$ cat src/rtl/imc_instr_issue_if.sv
`default_nettype none
// ============================================================================
// Module   : imc_instr_issue_if
// Purpose  : Bundles the host push handshake and the decoder-facing issue
//            signals of imc_instr_issue into one interface.
// Signals  : flush, in_valid, in_instr  (host -> queue)
//            in_ready                   (queue -> host)
//            instruction, instr_valid   (queue -> decoder)
//            busy, count                (status)
//            in_parity / parity_err     (only with IMC_ISSUE_PARITY_EN)
// Modports : master = host/driver side, slave = imc_instr_issue side
// Macro    : IMC_ISSUE_PARITY_EN adds the parity signals
// Revision : 1.0  initial release
// ============================================================================
interface imc_instr_issue_if #(
    parameter int INSTRUCTION_SIZE = 32,
    parameter int DEPTH            = 4
);
    localparam int c_cnt_w = $clog2(DEPTH) + 1;

    logic                        flush;
    logic                        in_valid;
    logic [INSTRUCTION_SIZE-1:0] in_instr;
    logic                        in_ready;
    logic [INSTRUCTION_SIZE-1:0] instruction;
    logic                        instr_valid;
    logic                        busy;
    logic [c_cnt_w-1:0]          count;
`ifdef IMC_ISSUE_PARITY_EN
    logic                        in_parity;
    logic                        parity_err;

    modport master (
        output flush, in_valid, in_instr, in_parity,
        input  in_ready, instruction, instr_valid, busy, count, parity_err
    );

    modport slave (
        input  flush, in_valid, in_instr, in_parity,
        output in_ready, instruction, instr_valid, busy, count, parity_err
    );
`else
    modport master (
        output flush, in_valid, in_instr,
        input  in_ready, instruction, instr_valid, busy, count
    );

    modport slave (
        input  flush, in_valid, in_instr,
        output in_ready, instruction, instr_valid, busy, count
    );
`endif

endinterface : imc_instr_issue_if
`default_nettype wire

$ cat src/rtl/imc_instr_issue.sv
`default_nettype none
// ============================================================================
// Module   : imc_instr_issue
// Purpose  : Instruction queue and issue pacer sitting directly upstream of
//            imc_decoder. Host words enter a DEPTH-entry FIFO over a
//            valid/ready handshake and are presented one at a time on
//            bus.instruction, each held stable for an opcode-dependent number
//            of cycles (majority ops 100/101 need multi-cycle array access).
// Ports    : clk  - clock, rising edge
//            rst  - synchronous reset, active low
//            bus  - imc_instr_issue_if.slave (flush, push handshake, issued
//                   word, instr_valid, busy, count)
// Macro    : IMC_ISSUE_PARITY_EN - even-parity check on pushed words; a bad
//            word is consumed but dropped and sets sticky bus.parity_err
// Revision : 1.0  initial release
// ============================================================================
module imc_instr_issue #(
    parameter int INSTRUCTION_SIZE = 32,
    parameter int DEPTH            = 4,
    parameter int HOLD_MIG         = 3,
    parameter int HOLD_OTHER       = 1
) (
    input  logic             clk,
    input  logic             rst,
    imc_instr_issue_if.slave bus
);

    localparam int                 c_addr_w         = $clog2(DEPTH);
    localparam int                 c_cnt_w          = c_addr_w + 1;
    localparam logic [c_cnt_w-1:0] c_full           = c_cnt_w'(DEPTH);
    localparam logic [3:0]         c_hold_mig_m1    = 4'(HOLD_MIG - 1);
    localparam logic [3:0]         c_hold_other_m1  = 4'(HOLD_OTHER - 1);

    typedef enum logic [0:0] {
        S_IDLE  = 1'b0,
        S_ISSUE = 1'b1
    } state_t;

    // ------------------------------------------------------------------
    // State
    // ------------------------------------------------------------------
    state_t                      state_q,       state_d;
    logic [INSTRUCTION_SIZE-1:0] mem_q [DEPTH];
    logic [INSTRUCTION_SIZE-1:0] mem_d [DEPTH];
    logic [c_addr_w-1:0]         wr_ptr_q,      wr_ptr_d;
    logic [c_addr_w-1:0]         rd_ptr_q,      rd_ptr_d;
    logic [c_cnt_w-1:0]          count_q,       count_d;
    logic [3:0]                  hcnt_q,        hcnt_d;
    logic [INSTRUCTION_SIZE-1:0] instruction_q, instruction_d;
    logic                        instr_valid_q, instr_valid_d;

    // ------------------------------------------------------------------
    // Combinational helpers
    // ------------------------------------------------------------------
    logic                        w_in_ready;
    logic                        w_push;
    logic                        w_wr_en;
    logic                        w_pop;
    logic [INSTRUCTION_SIZE-1:0] w_head;
    logic [2:0]                  w_head_op;
    logic [3:0]                  w_head_hold_m1;
    logic                        w_not_empty;

    // Full is judged on the registered count, so a pop on the same edge
    // only frees the slot for the following cycle.
    assign w_in_ready  = !bus.flush && (count_q != c_full);
    assign w_push      = bus.in_valid && w_in_ready;
    assign w_not_empty = (count_q != '0);

    assign w_head    = mem_q[rd_ptr_q];
    assign w_head_op = w_head[INSTRUCTION_SIZE-1 -: 3];

    // Counter is loaded with H-1 so a word is held exactly H cycles.
    assign w_head_hold_m1 = ((w_head_op == 3'b100) || (w_head_op == 3'b101))
                            ? c_hold_mig_m1 : c_hold_other_m1;

`ifdef IMC_ISSUE_PARITY_EN
    logic w_parity_ok;
    logic parity_err_q, parity_err_d;

    // Even parity: XOR of the word must equal the supplied parity bit.
    assign w_parity_ok = ((^bus.in_instr) == bus.in_parity);
    // Bad words complete the handshake but never reach the FIFO.
    assign w_wr_en     = w_push && w_parity_ok;

    always_comb begin
        parity_err_d = parity_err_q;
        if (bus.flush) begin
            parity_err_d = 1'b0;
        end else if (w_push && !w_parity_ok) begin
            parity_err_d = 1'b1;
        end
    end

    always_ff @(posedge clk) begin
        if (!rst) begin
            parity_err_q <= 1'b0;
        end else begin
            parity_err_q <= parity_err_d;
        end
    end

    assign bus.parity_err = parity_err_q;
`else
    assign w_wr_en = w_push;
`endif

    // ------------------------------------------------------------------
    // Issue FSM: next state, hold counter and issued word
    // ------------------------------------------------------------------
    always_comb begin
        state_d       = state_q;
        hcnt_d        = hcnt_q;
        instruction_d = instruction_q;
        instr_valid_d = instr_valid_q;
        w_pop         = 1'b0;

        case (state_q)
            S_IDLE: begin
                if (w_not_empty) begin
                    w_pop         = 1'b1;
                    instruction_d = w_head;
                    instr_valid_d = 1'b1;
                    hcnt_d        = w_head_hold_m1;
                    state_d       = S_ISSUE;
                end else begin
                    instr_valid_d = 1'b0;
                end
            end
            S_ISSUE: begin
                if (hcnt_q != 4'd0) begin
                    hcnt_d = hcnt_q - 4'd1;
                end else if (w_not_empty) begin
                    // Back-to-back issue: next word replaces the current
                    // one with no idle cycle in between.
                    w_pop         = 1'b1;
                    instruction_d = w_head;
                    instr_valid_d = 1'b1;
                    hcnt_d        = w_head_hold_m1;
                end else begin
                    instr_valid_d = 1'b0;
                    state_d       = S_IDLE;
                end
            end
            default: begin
                state_d       = S_IDLE;
                instr_valid_d = 1'b0;
                hcnt_d        = 4'd0;
            end
        endcase

        // Flush truncates any word in flight; the last issued word stays
        // on the bus (qualified low) so the decoder input does not toggle.
        if (bus.flush) begin
            state_d       = S_IDLE;
            instr_valid_d = 1'b0;
            hcnt_d        = 4'd0;
            w_pop         = 1'b0;
        end
    end

    // ------------------------------------------------------------------
    // FIFO storage, pointers and occupancy
    // ------------------------------------------------------------------
    always_comb begin
        mem_d    = mem_q;
        wr_ptr_d = wr_ptr_q;
        rd_ptr_d = rd_ptr_q;
        count_d  = count_q;

        if (bus.flush) begin
            wr_ptr_d = '0;
            rd_ptr_d = '0;
            count_d  = '0;
        end else begin
            if (w_wr_en) begin
                mem_d[wr_ptr_q] = bus.in_instr;
                // DEPTH is a power of two, so pointers wrap naturally.
                wr_ptr_d        = wr_ptr_q + c_addr_w'(1);
            end
            if (w_pop) begin
                rd_ptr_d = rd_ptr_q + c_addr_w'(1);
            end
            case ({w_wr_en, w_pop})
                2'b10:   count_d = count_q + c_cnt_w'(1);
                2'b01:   count_d = count_q - c_cnt_w'(1);
                default: count_d = count_q;
            endcase
        end
    end

    // ------------------------------------------------------------------
    // Registers (reset has priority over flush and push)
    // ------------------------------------------------------------------
    always_ff @(posedge clk) begin
        if (!rst) begin
            state_q       <= S_IDLE;
            for (int i = 0; i < DEPTH; i++) begin
                mem_q[i] <= '0;
            end
            wr_ptr_q      <= '0;
            rd_ptr_q      <= '0;
            count_q       <= '0;
            hcnt_q        <= 4'd0;
            instruction_q <= '0;
            instr_valid_q <= 1'b0;
        end else begin
            state_q       <= state_d;
            mem_q         <= mem_d;
            wr_ptr_q      <= wr_ptr_d;
            rd_ptr_q      <= rd_ptr_d;
            count_q       <= count_d;
            hcnt_q        <= hcnt_d;
            instruction_q <= instruction_d;
            instr_valid_q <= instr_valid_d;
        end
    end

    // ------------------------------------------------------------------
    // Outputs
    // ------------------------------------------------------------------
    assign bus.in_ready    = w_in_ready;
    assign bus.instruction = instruction_q;
    assign bus.instr_valid = instr_valid_q;
    assign bus.busy        = instr_valid_q || w_not_empty;
    assign bus.count       = count_q;

endmodule : imc_instr_issue
`default_nettype wire

$ cat src/flat_wrapper.sv
// flat-port wrapper written by rule: the top's interface ports become plain ports
module imc_instr_issue_flat 
#(
    parameter int INSTRUCTION_SIZE = 32,
    parameter int DEPTH            = 4,
    parameter int HOLD_MIG         = 3,
    parameter int HOLD_OTHER       = 1
)
  (clk, rst, bus_flush, bus_in_valid, bus_in_instr, bus_in_ready, bus_instruction, bus_instr_valid, bus_busy, bus_count);
  imc_instr_issue_if #(.INSTRUCTION_SIZE(INSTRUCTION_SIZE), .DEPTH(DEPTH)) bus_i ();
  input  logic clk;
  input  logic rst;
  input wire logic [$bits(bus_i.flush)-1:0] bus_flush;
  input wire logic [$bits(bus_i.in_valid)-1:0] bus_in_valid;
  input wire logic [$bits(bus_i.in_instr)-1:0] bus_in_instr;
  output wire logic [$bits(bus_i.in_ready)-1:0] bus_in_ready;
  output wire logic [$bits(bus_i.instruction)-1:0] bus_instruction;
  output wire logic [$bits(bus_i.instr_valid)-1:0] bus_instr_valid;
  output wire logic [$bits(bus_i.busy)-1:0] bus_busy;
  output wire logic [$bits(bus_i.count)-1:0] bus_count;
  assign bus_i.flush = bus_flush;
  assign bus_i.in_valid = bus_in_valid;
  assign bus_i.in_instr = bus_in_instr;
  assign bus_in_ready = bus_i.in_ready;
  assign bus_instruction = bus_i.instruction;
  assign bus_instr_valid = bus_i.instr_valid;
  assign bus_busy = bus_i.busy;
  assign bus_count = bus_i.count;
  imc_instr_issue #(.INSTRUCTION_SIZE(INSTRUCTION_SIZE), .DEPTH(DEPTH), .HOLD_MIG(HOLD_MIG), .HOLD_OTHER(HOLD_OTHER)) u_core (.clk(clk), .rst(rst), .bus(bus_i));
endmodule
$ cat config.mk
export PLATFORM = asap7
export DESIGN_NAME = imc_instr_issue_flat
export DESIGN_NICKNAME = d
export VERILOG_FILES = /design/src/rtl/imc_instr_issue_if.sv /design/src/rtl/imc_instr_issue.sv /design/src/flat_wrapper.sv
export SDC_FILE = /design/constraint.sdc
export NUM_CORES = 1
export LEC_CHECK = 0
export BUFFER_PORTS_ARGS = -buffer_cell BUFx4_ASAP7_75t_R
export CAP_MARGIN = 20
export CORE_MARGIN = 1
export CORE_UTILIZATION = 65
export CORNER = WC
export DETAILED_ROUTE_END_ITERATION = 8
export PLACE_DENSITY = 0.85
export SLEW_MARGIN = 40
export SYNTH_ARGS = -nofsm -noshare
export SYNTH_HDL_FRONTEND = slang
export SYNTH_SLANG_ARGS = --single-unit
$ cat constraint.sdc
# times in ps, capacitances in fF
create_clock -name clk -period 1090 [get_ports clk]
set_input_delay 163.5 -clock clk [delete_from_list [all_inputs] [get_ports clk]]
set_output_delay 163.5 -clock clk [all_outputs]
set_load 1 [all_outputs]
==> out/results.ini, run 1 <==
[sta]
post-route-period-util_pct = 54.8
final_critical_path_setup_slack_ps = 493
report.final.slew_viol_count = 0
final_period_minus_worst_setup_slack_ps = 597
max_freq_mhz = 1670
skew_ps = 11.1
worst_slew_pin_slew_ps = 195
final-setup-viol-count = 0
finalHoldViolations = 0
timing.setup.tns_ps = 0
rsz0062_at_grt = false
slew_headroom_pct = 39.0
timing.hold.ws_ps = 85.1

[setup_path]
setup.worst_path.start_class = flip-flop
critical-path-top-cell-by-count = BUFx12f
endpoint_kind = flip-flop
critical_path_peak_fanout = 23
path_class = reg2reg
crit_slowest_cell = DFFHQNx1
cp.required_ps = 1195
worstPathArrival_ps = 702
critical-path-max-stage-delay_ps = 120
critical_path_cell_by_cell = AND2x2 -> AO211x2 -> OR3x1 -> BUFx4 -> BUFx12f -> BUFx12f -> NAND2x1 -> OA211x2

[clocking]
numClockSinks = 173
clock_latency_on_the_worst_skew_pair_ps = 129
post_cts_resized = 0
tritoncts = done
cts_buffer_count = 17
max-clock-path-buffers = 2
cts_root_buffer = BUFx4
cts_max_level = 4
number_of_buffers_inserted_by_post_cts_setup_repair = 0
ctsHoldBuffers = 0
clock_transition_at_the_registers_of_the_reported_paths_ps = 25

[logic_synthesis]
synthFlopType = DFFHQNx1
yosysTopAreaCellShare_pct = 39.7
syn_avg_cell_area_um2 = 0.124
synthMostInstantiatedCell = OA211x2
synth_area_leader_cell = DFFHQNx1
post_synth_num_cell_types = 27
post_synth_instance_area_um2 = 127
ys_ff_latch = 173
synth_sequential_area_ratio_pct = 39.7
mappedNetlistNets = 1060
share_of_async_settable_or_async_resettable_flops_after_synthesis_pct = 0
synth.area.top_cells = DFFHQNx1 40%, OA211x2 21%, NAND2x1 14%, BUFx2 7.8%, BUFx3 5.4%
ys_top_cells_by_count = 224 x OA211x2, 198 x NAND2x1, 173 x DFFHQNx1
number_of_warnings_printed_during_yosys_synthesis = 1
synthCells = 1024

[finish]
post-route-util_pct = 67.4
drive_above_1_share_pct = 41.0
area_growth_from_synthesis_to_layout_pct = 1.63
antenna_cells = 0
final_area_um2 = 129
filler_cell_count = 932
total_area_of_multi_input_combinational_cells_um2 = 52.1
sequential_cell_area_um2 = 50.5
finalNetCount = 942

[min_path]
min_path_type = in2reg

[route]
wl_per_cell_um = 1.93
wl_m3_um = 967
drtAntennaViolNets = 0
drt_drc_violations_left = 0
total_number_of_vias = 7626
detail_route.vias_per_cell = 7.47
drt_first_pass_iters = 4
drt-total-wl_um = 1970
routedLengthm2_um = 756
initialDrtViolationCount = 201
m4WireLength_um = 192
highest-signal-layer = M5

[job]
cap_violations = 0

[floorplan]
start_util_pct = 66.3
fp-row-count = 51
core_region_area_um2 = 192
dieHeight_um = 16.0
die-area_um2 = 256
top_level_ports = 74
fp.dieW_um = 16.0

[pwr]
cellLeakagePower_nw = 1910
vdd_ir_drop_max_v = 0.00116
power-per-cell-area_nw_per_um2 = 2710

[global_routing]
grt_start_max_net_pins = 110
groute.usage.overall_pct = 9.27
grt_pass1_vias = 6838
grt.overflow.total = 0
grt_pass1_wl_um = 3170

[placement]
gp_congestion = 0.529
port_buffers = 73
postPlaceCellArea_um2 = 120
hpwlAfterDp_um = 1210
place_worst_setup_slack_ps = 464

[run_status]
status = finished, final reports clean

-- flip-flops by register name, summed over array words and instances, names as in the netlist --
name                    flops
u_core.rd_ptr_q             2
u_core.state_q              1
u_core.hcnt_q               4
u_core.bus.count            3
u_core.mem_q              128
u_core.wr_ptr_q             2
u_core.bus.instruction     32
u_core.bus.instr_valid      1
-- metal layers --
metal | vias to the layer above | global-route usage [%]
M6 | 0 | 0
M2 | 4159 | 21.3
M1 | 3035 | -
M5 | 0 | 2.61
M3 | 370 | 18.2
M4 | 62 | 3.25
M7 | - | 0
-- worst max-delay path, delay by kind of cell (launching register included) --
family	cells	cell delay [ps]
flip-flops	1	120
AND/OR/NAND/NOR	3	177
buffers and inverters	3	173
AO/OA/AOI/OAI	2	96
-- metrics by stage --
stage          total power, mW  std cells
2_1_floorplan            0.194       1024
3_3_place_gp             0.198        972
3_5_place_dp             0.199        981
4_1_cts                  0.350       1013
5_1_grt                  0.358       1021
6_report                 0.350       1021
-- placed cells by master, fill, tap and decap left out, drive strengths merged, types with 5 or more instances in the layout --
master	synthesis	final
NOR2	5	5
OA211	224	224
OA21	7	7
NAND2	198	198
AND2	6	6
BUF	234	124
DFFHQN	173	173
INV	107	111
AND3	11	11
OR3	38	38
-- power breakdown --
group | internal (mW) | leakage (nW) | switching [mW]
Sequential | 0.156 | 448 | 0.00299
Combinational | 0.0199 | 1320 | 0.0145
Clock | 0.0992 | 142 | 0.0561
-- final timing paths --
kind	start	endpoint	slack (ps)	cells after the start
worst max-delay path	u_core.bus.count[0]$_SDFFE_PP0P_	u_core.mem_q[86]$_SDFFE_PN0P_	493	8
worst min register to register	u_core.hcnt_q[3]$_SDFF_PP0_	u_core.hcnt_q[3]$_SDFF_PP0_	107	2
worst min-delay path	bus_flush	u_core.rd_ptr_q[0]$_SDFFE_PP0P_	85	3
worst max register to register	u_core.bus.count[0]$_SDFFE_PP0P_	u_core.mem_q[86]$_SDFFE_PN0P_	493	8
-- cells by family (layout without fill, tap and decap cells) --
logic type | count (synthesis) | count (layout) | share of synthesized area (%)
and+or+nand+nor | 264 | 264 | 18.3
DFF | 173 | 173 | 39.7
buffers and inverters | 341 | 236 | 19.4
AOI/OAI and AO/OA | 242 | 242 | 22.2
xor gates and xnor gates | 4 | 4 | 0.504
-- final cells by class --
class / instances / share of cell area (%)
clock buffer: 27 / 4.88
sequential: 173 / 39.1
timing repair buffer: 97 / 9.23
multi-input combinational: 510 / 40.3
inverter: 107 / 3.66
clock inverter: 5 / 0.553
tap: 102 / 2.30
No activity file was read; power rests on OpenSTA's default activity.
==> run 2: changes to the inputs <==
--- a/config.mk
+++ b/config.mk
@@ -8,10 +8,10 @@
 export BUFFER_PORTS_ARGS = -buffer_cell BUFx4_ASAP7_75t_R
 export CAP_MARGIN = 20
 export CORE_MARGIN = 1
-export CORE_UTILIZATION = 65
+export CORE_UTILIZATION = 61
 export CORNER = WC
 export DETAILED_ROUTE_END_ITERATION = 8
-export PLACE_DENSITY = 0.85
+export PLACE_DENSITY = 0.8
 export SLEW_MARGIN = 40
 export SYNTH_ARGS = -nofsm -noshare
 export SYNTH_HDL_FRONTEND = slang
==> constraint.sdc (replaced) <==
# times in ps, capacitances in fF
create_clock -name clk -period 600 [get_ports clk]
set_input_delay 90 -clock clk [delete_from_list [all_inputs] [get_ports clk]]
set_output_delay 90 -clock clk [all_outputs]
set_load 1 [all_outputs]
==> out/results.ini, run 2 (same netlist as run 1, synthesis figures left out) <==
[run_status]
status = finished, final reports clean

[setup_path]
path_class = reg2reg
cpLargestDelayFamily = simple AND/OR/NAND/NOR gates
setup.worst_path.start_class = flip-flop
worstPathArrival_ps = 597
critical-path-top-cell-by-count = BUFx6f
cp_num_buf_inv = 3
critical_path_cell_by_cell = AND2x2 -> AO211x2 -> OR3x1 -> BUFx2 -> BUFx6f -> BUFx6f -> NAND2x1 -> OA211x2
endpoint_kind = flip-flop
critical-path-max-stage-delay_ps = 119
critical_path_peak_fanout = 12
crit_slowest_cell = DFFHQNx1
cp.required_ps = 702

[clocking]
clock_transition_at_the_registers_of_the_reported_paths_ps = 28
clock_latency_on_the_worst_skew_pair_ps = 126
number_of_buffers_inserted_by_post_cts_setup_repair = 0
tritoncts = done
cts_root_buffer = BUFx4
numClockSinks = 173
post_cts_resized = 0
cts_buffer_count = 17
ctsHoldBuffers = 0
max-clock-path-buffers = 2
cts_max_level = 4

[floorplan]
die-area_um2 = 270
start_util_pct = 61.9
top_level_ports = 74
fp-row-count = 53
fp.dieW_um = 16.4
core_region_area_um2 = 206
dieHeight_um = 16.4

[finish]
drive_above_1_share_pct = 40.8
highest_count_cells_in_the_layout_ignoring_fill_and_taps = 224 x OA211x2, 198 x NAND2x1, 171 x DFFHQNx1, 105 x INVx1, 74 x BUFx4
filler_cell_count = 1040
largest_register_ff_count = 128
sequential_cell_area_um2 = 50.5
total_area_of_multi_input_combinational_cells_um2 = 52.1
area_growth_from_synthesis_to_layout_pct = -0.620
finalNetCount = 939
max_flop_register = u_core.mem_q
post_layout_nonfiller_instances = 1022
final_area_um2 = 126
antenna_cells = 0
post-route-util_pct = 61.5
final_common_cell = OA211x2

[sta]
report.final.slew_viol_count = 0
final_period_minus_worst_setup_slack_ps = 496
post-route-period-util_pct = 82.6
final-setup-viol-count = 0
skew_ps = 9.67
max_freq_mhz = 2020
worst_slew_pin_slew_ps = 172
timing.setup.tns_ps = 0
finalHoldViolations = 0
slew_headroom_pct = 46.3
rsz0062_at_grt = false

[route]
total_number_of_vias = 7672
drt-total-wl_um = 1950
detail_route.vias_per_cell = 7.51
m4WireLength_um = 175
routedLengthm2_um = 781
drtAntennaViolNets = 0
wl_m3_um = 948
drt_first_pass_iters = 4
wl_per_cell_um = 1.91
drt_drc_violations_left = 0
initialDrtViolationCount = 221

[pwr]
proportion_of_power_drawn_by_combinational_gates_pct = 10.3
power_mw = 0.597
cellLeakagePower_nw = 1810
vdd_ir_drop_max_v = 0.00166
power_frac_clock_pct = 41.4
power_switching_share_pct = 24.5
share_seq_of_total_power_pct = 48.3
power-per-cell-area_nw_per_um2 = 4720
net-switching-power_mw = 0.146
cellInternalPower_mw = 0.449

[min_path]
min_path_type = in2reg

[global_routing]
groute.usage.overall_pct = 8.93
grt_pass1_wl_um = 3180
grt_pass1_vias = 6937
grt_start_max_net_pins = 72
grt.overflow.total = 0

[placement]
dpl.cell_count = 988
postPlaceCellArea_um2 = 120
gp_congestion = 0.531
hpwlAfterDp_um = 1190
port_buffers = 73

[job]
cap_violations = 0

## run 2: cell types whose count changed in the layout (fill, tap and decap cells not counted), sizes merged
cell     before  now
BUF         124  114
INV         111  116
CKINVDC       1    3
## run 2: final timing paths
path | start | end | slack, ps | cells past startpoint
worst max-delay path | u_core.bus.count[0]$_SDFFE_PP0P_ | u_core.mem_q[77]$_SDFFE_PN0P_ | 104 | 8
worst min-delay path | bus_flush | u_core.rd_ptr_q[0]$_SDFFE_PP0P_ | 13 | 3
worst max register to register | u_core.bus.count[0]$_SDFFE_PP0P_ | u_core.mem_q[77]$_SDFFE_PN0P_ | 104 | 8
worst min register to register | u_core.hcnt_q[3]$_SDFF_PP0_ | u_core.hcnt_q[3]$_SDFF_PP0_ | 104 | 2
## run 2: tightest hold or removal path: cells and delay by family
kind	cells	cell delay, ps
and+or+nand+nor	1	24
buffers and inverters	1	33
AOI/OAI and AO/OA	1	14
## run 2: layout make-up
| class | instances | share of cell area [%] |
|---|---|---|
| clock buffers | 20 | 3.45 |
| repair buffers | 94 | 7.60 |
| flip-flops and latches | 173 | 40.0 |
| multi-input cells | 510 | 41.2 |
| well taps | 106 | 2.45 |
| clock inverters | 12 | 1.62 |
| inverters | 107 | 3.73 |
## run 2: layer usage
metal / part of all wire (%) / global-route usage (%) / vias to the layer above
M2: 40 / 20.8 / 4207
M1: - / - / 3029
M5: 2.4 / 2.21 / 0
M7: 0 / 0 / -
M3: 49 / 17.7 / 387
M6: 0 / 0 / 0
M4: 9.0 / 2.95 / 49
## run 2: metrics by stage
| stage | hold WS [ps] | worst slack (ps) |
|---|---|---|
| finish | 13.0 | 104 |
| global placement | 103 | 122 |
| floorplan | 98.1 | 165 |
| detailed placement | 104 | 123 |
| global route | 6.48 | 91.5 |
| CTS | 10.7 | 118 |
## run 2: power by group through the flow
stage	Combinational [mW]	Sequential, mW	Clock [mW]
2_1_floorplan	0.0536	0.297	0
3_3_place_gp	0.0602	0.298	0
3_5_place_dp	0.0612	0.298	0
4_1_cts	0.0615	0.288	0.248
5_1_grt	0.0645	0.289	0.256
6_report	0.0613	0.288	0.247
==> run 3: changes to the inputs <==
--- a/config.mk
+++ b/config.mk
@@ -8,10 +8,10 @@
 export BUFFER_PORTS_ARGS = -buffer_cell BUFx4_ASAP7_75t_R
 export CAP_MARGIN = 20
 export CORE_MARGIN = 1
-export CORE_UTILIZATION = 61
+export CORE_UTILIZATION = 55
 export CORNER = WC
 export DETAILED_ROUTE_END_ITERATION = 8
-export PLACE_DENSITY = 0.8
+export PLACE_DENSITY = 0.77
 export SLEW_MARGIN = 40
 export SYNTH_ARGS = -nofsm -noshare
 export SYNTH_HDL_FRONTEND = slang
==> constraint.sdc (replaced) <==
# times in ps, capacitances in fF
create_clock -name clk -period 400 [get_ports clk]
set_input_delay 60 -clock clk [delete_from_list [all_inputs] [get_ports clk]]
set_output_delay 60 -clock clk [all_outputs]
set_load 1 [all_outputs]
==> out/results.ini, run 3 (same netlist as run 1, synthesis figures left out) <==
[clocking]
max-clock-path-buffers = 2
numClockSinks = 173
tritoncts = done
clock_transition_at_the_registers_of_the_reported_paths_ps = 26
cts_buffer_count = 17
cts_max_level = 4
clock_latency_on_the_worst_skew_pair_ps = 127
cts_root_buffer = BUFx4

[setup_path]
reg2reg_slack_ps = -0.4
reg2reg_from = u_core.bus.count[0]$_SDFFE_PP0P_
timing.critical_path.from = u_core.bus.count[0]$_SDFFE_PP0P_
r2r_end = u_core.bus.instruction[20]$_SDFFE_PN0P_
cp.required_ps = 340
worst-r2r-cell-count = 7
critical_path_peak_fanout = 5
setup.worst_path.start_class = flip-flop
endpoint_kind = output port
path_class = reg2out
worstPathArrival_ps = 341

[finish]
drive_above_1_share_pct = 51.2
max_flop_register = u_core.mem_q
area_growth_from_synthesis_to_layout_pct = 8.12
filler_cell_count = 1141
antenna_cells = 0
finalNetCount = 1004
final_area_um2 = 137
highest_count_cells_in_the_layout_ignoring_fill_and_taps = 224 x OA211x2, 171 x DFFHQNx1, 142 x NAND2x1, 103 x INVx1, 74 x BUFx4
final_common_cell = OA211x2
post-route-util_pct = 59.9
largest_register_ff_count = 128

[global_routing]
grt_pass1_vias = 7168
grt_pass1_wl_um = 3350
grt_start_max_net_pins = 59
grt.overflow.total = 0
groute.usage.overall_pct = 8.46

[floorplan]
top_level_ports = 74
start_util_pct = 55.4
die-area_um2 = 296
fp.dieW_um = 17.2
fp-row-count = 56
dieHeight_um = 17.2
core_region_area_um2 = 229

[sta]
rsz0062_at_grt = true
report.final.slew_viol_count = 0
final_critical_path_setup_slack_ps = -0.617
skew_ps = 8.33
slew_headroom_pct = 65.2
timing.setup.tns_ps = -1.03
max_freq_mhz = 2500
post-route-period-util_pct = 100
final-setup-viol-count = 2
final_period_minus_worst_setup_slack_ps = 401
worst_slew_pin_slew_ps = 111
finalHoldViolations = 0

[job]
cap_violations = 0

[placement]
postPlaceCellArea_um2 = 125
gp_congestion = 0.534
port_buffers = 73
hpwlAfterDp_um = 1310

[route]
drt_first_pass_iters = 4
drt_drc_violations_left = 0
wl_per_cell_um = 1.94
drtAntennaViolNets = 0
total_number_of_vias = 7999
initialDrtViolationCount = 181
detail_route.vias_per_cell = 7.32
drt-total-wl_um = 2120

[min_path]
worst_hold_path.endpoint = u_core.rd_ptr_q[0]$_SDFFE_PP0P_
worstHoldPathCells = 4
holdCritStartpoint = bus_flush
min_path_type = in2reg

[pwr]
vdd_ir_drop_max_v = 0.00287
power-per-cell-area_nw_per_um2 = 6760
cellLeakagePower_nw = 2050

[run_status]
status = finished with violations
failed_checks = negative setup slack

run 3: changes by cell type in the layout (fill, tap and decap cells not counted), moves of 3 or more:
| cell | change |
|---|---|
| NAND2x2 | +56 |
| BUFx3 | +6 |
| CKINVDCx5p33 | +5 |
| OR3x2 | +3 |
| BUFx6f | +12 |
| NAND2x1 | -56 |
| BUFx2 | +40 |
| OR3x1 | -3 |
| INVx6 | -4 |
run 3: worst max-delay path by stage:
stage                               endpoint  slack [ps]  depth (start not counted)
5_1_grt                             bus_busy         -16                          4
6_report                            bus_busy        -0.6                          4
3_5_place_dp   u_core.mem_q[63]$_SDFFE_PN0P_          14                          6
3_3_place_gp   u_core.mem_q[63]$_SDFFE_PN0P_          20                          6
4_1_cts                         bus_in_ready          -8                          4
2_1_floorplan  u_core.mem_q[19]$_SDFFE_PN0P_         -35                          8
run 3: layout make-up:
| type | count | area (um2) | share of cell area [%] |
|---|---|---|---|
| Clock inverter | 11 | 2.48 | 1.80 |
| Tap cell | 112 | 3.27 | 2.38 |
| Multi-Input combinational cell | 510 | 55.6 | 40.5 |
| Inverter | 107 | 4.74 | 3.45 |
| Timing Repair Buffer | 159 | 16.0 | 11.6 |
| Clock buffer | 21 | 4.88 | 3.55 |
| Sequential cell | 173 | 50.5 | 36.7 |
run 3: repair_timing:
action                                  in CTS  in global routing
gates cloned                                 0                  5
pin swaps                                    0                  5
hold endpoints to repair                   127                  0
endpoints found under the setup margin       2                103
setup buffers                                5                  5
gates resized for setup                     11                 35
hold buffers                                32                  0
run 3: stage by stage:
step,total power [mW],worst slack (ps),hold WS [ps],instances
after floorplan,0.533,-34.6,76.1,1024
after global placement,0.544,19.6,104,1014
after detailed placement,0.544,13.9,104,1014
after CTS,0.928,-7.61,11.2,1083
after global routing,0.949,-16.3,11.2,1093
final,0.929,-0.617,17.8,1093
run 3: report_power, final:
| part | internal [mW] | leakage (nW) | switching (mW) |
|---|---|---|---|
| sequential | 0.424 | 448 | 0.00884 |
| clock | 0.221 | 125 | 0.169 |
| combinational | 0.0602 | 1480 | 0.0443 |
run 3: critical path: stages, from the launching register on:
cell and delay, ps:
DFFHQNx1 83, BUFx3 45, AND3x4 42, NAND2x2 16, BUFx6f 27
run 3: layer usage:
metal  track usage (%)  part of all wire, %  vias to the layer above  wire length, um
M1                   -                    -                     3158                -
M4                2.56                  8.8                       60              186
M7                   0                    0                        -                0
M5                2.02                  2.2                        0               47
M6                   0                    0                        0                0
M2                19.7                   39                     4359              830
M3                17.0                   50                      422             1050
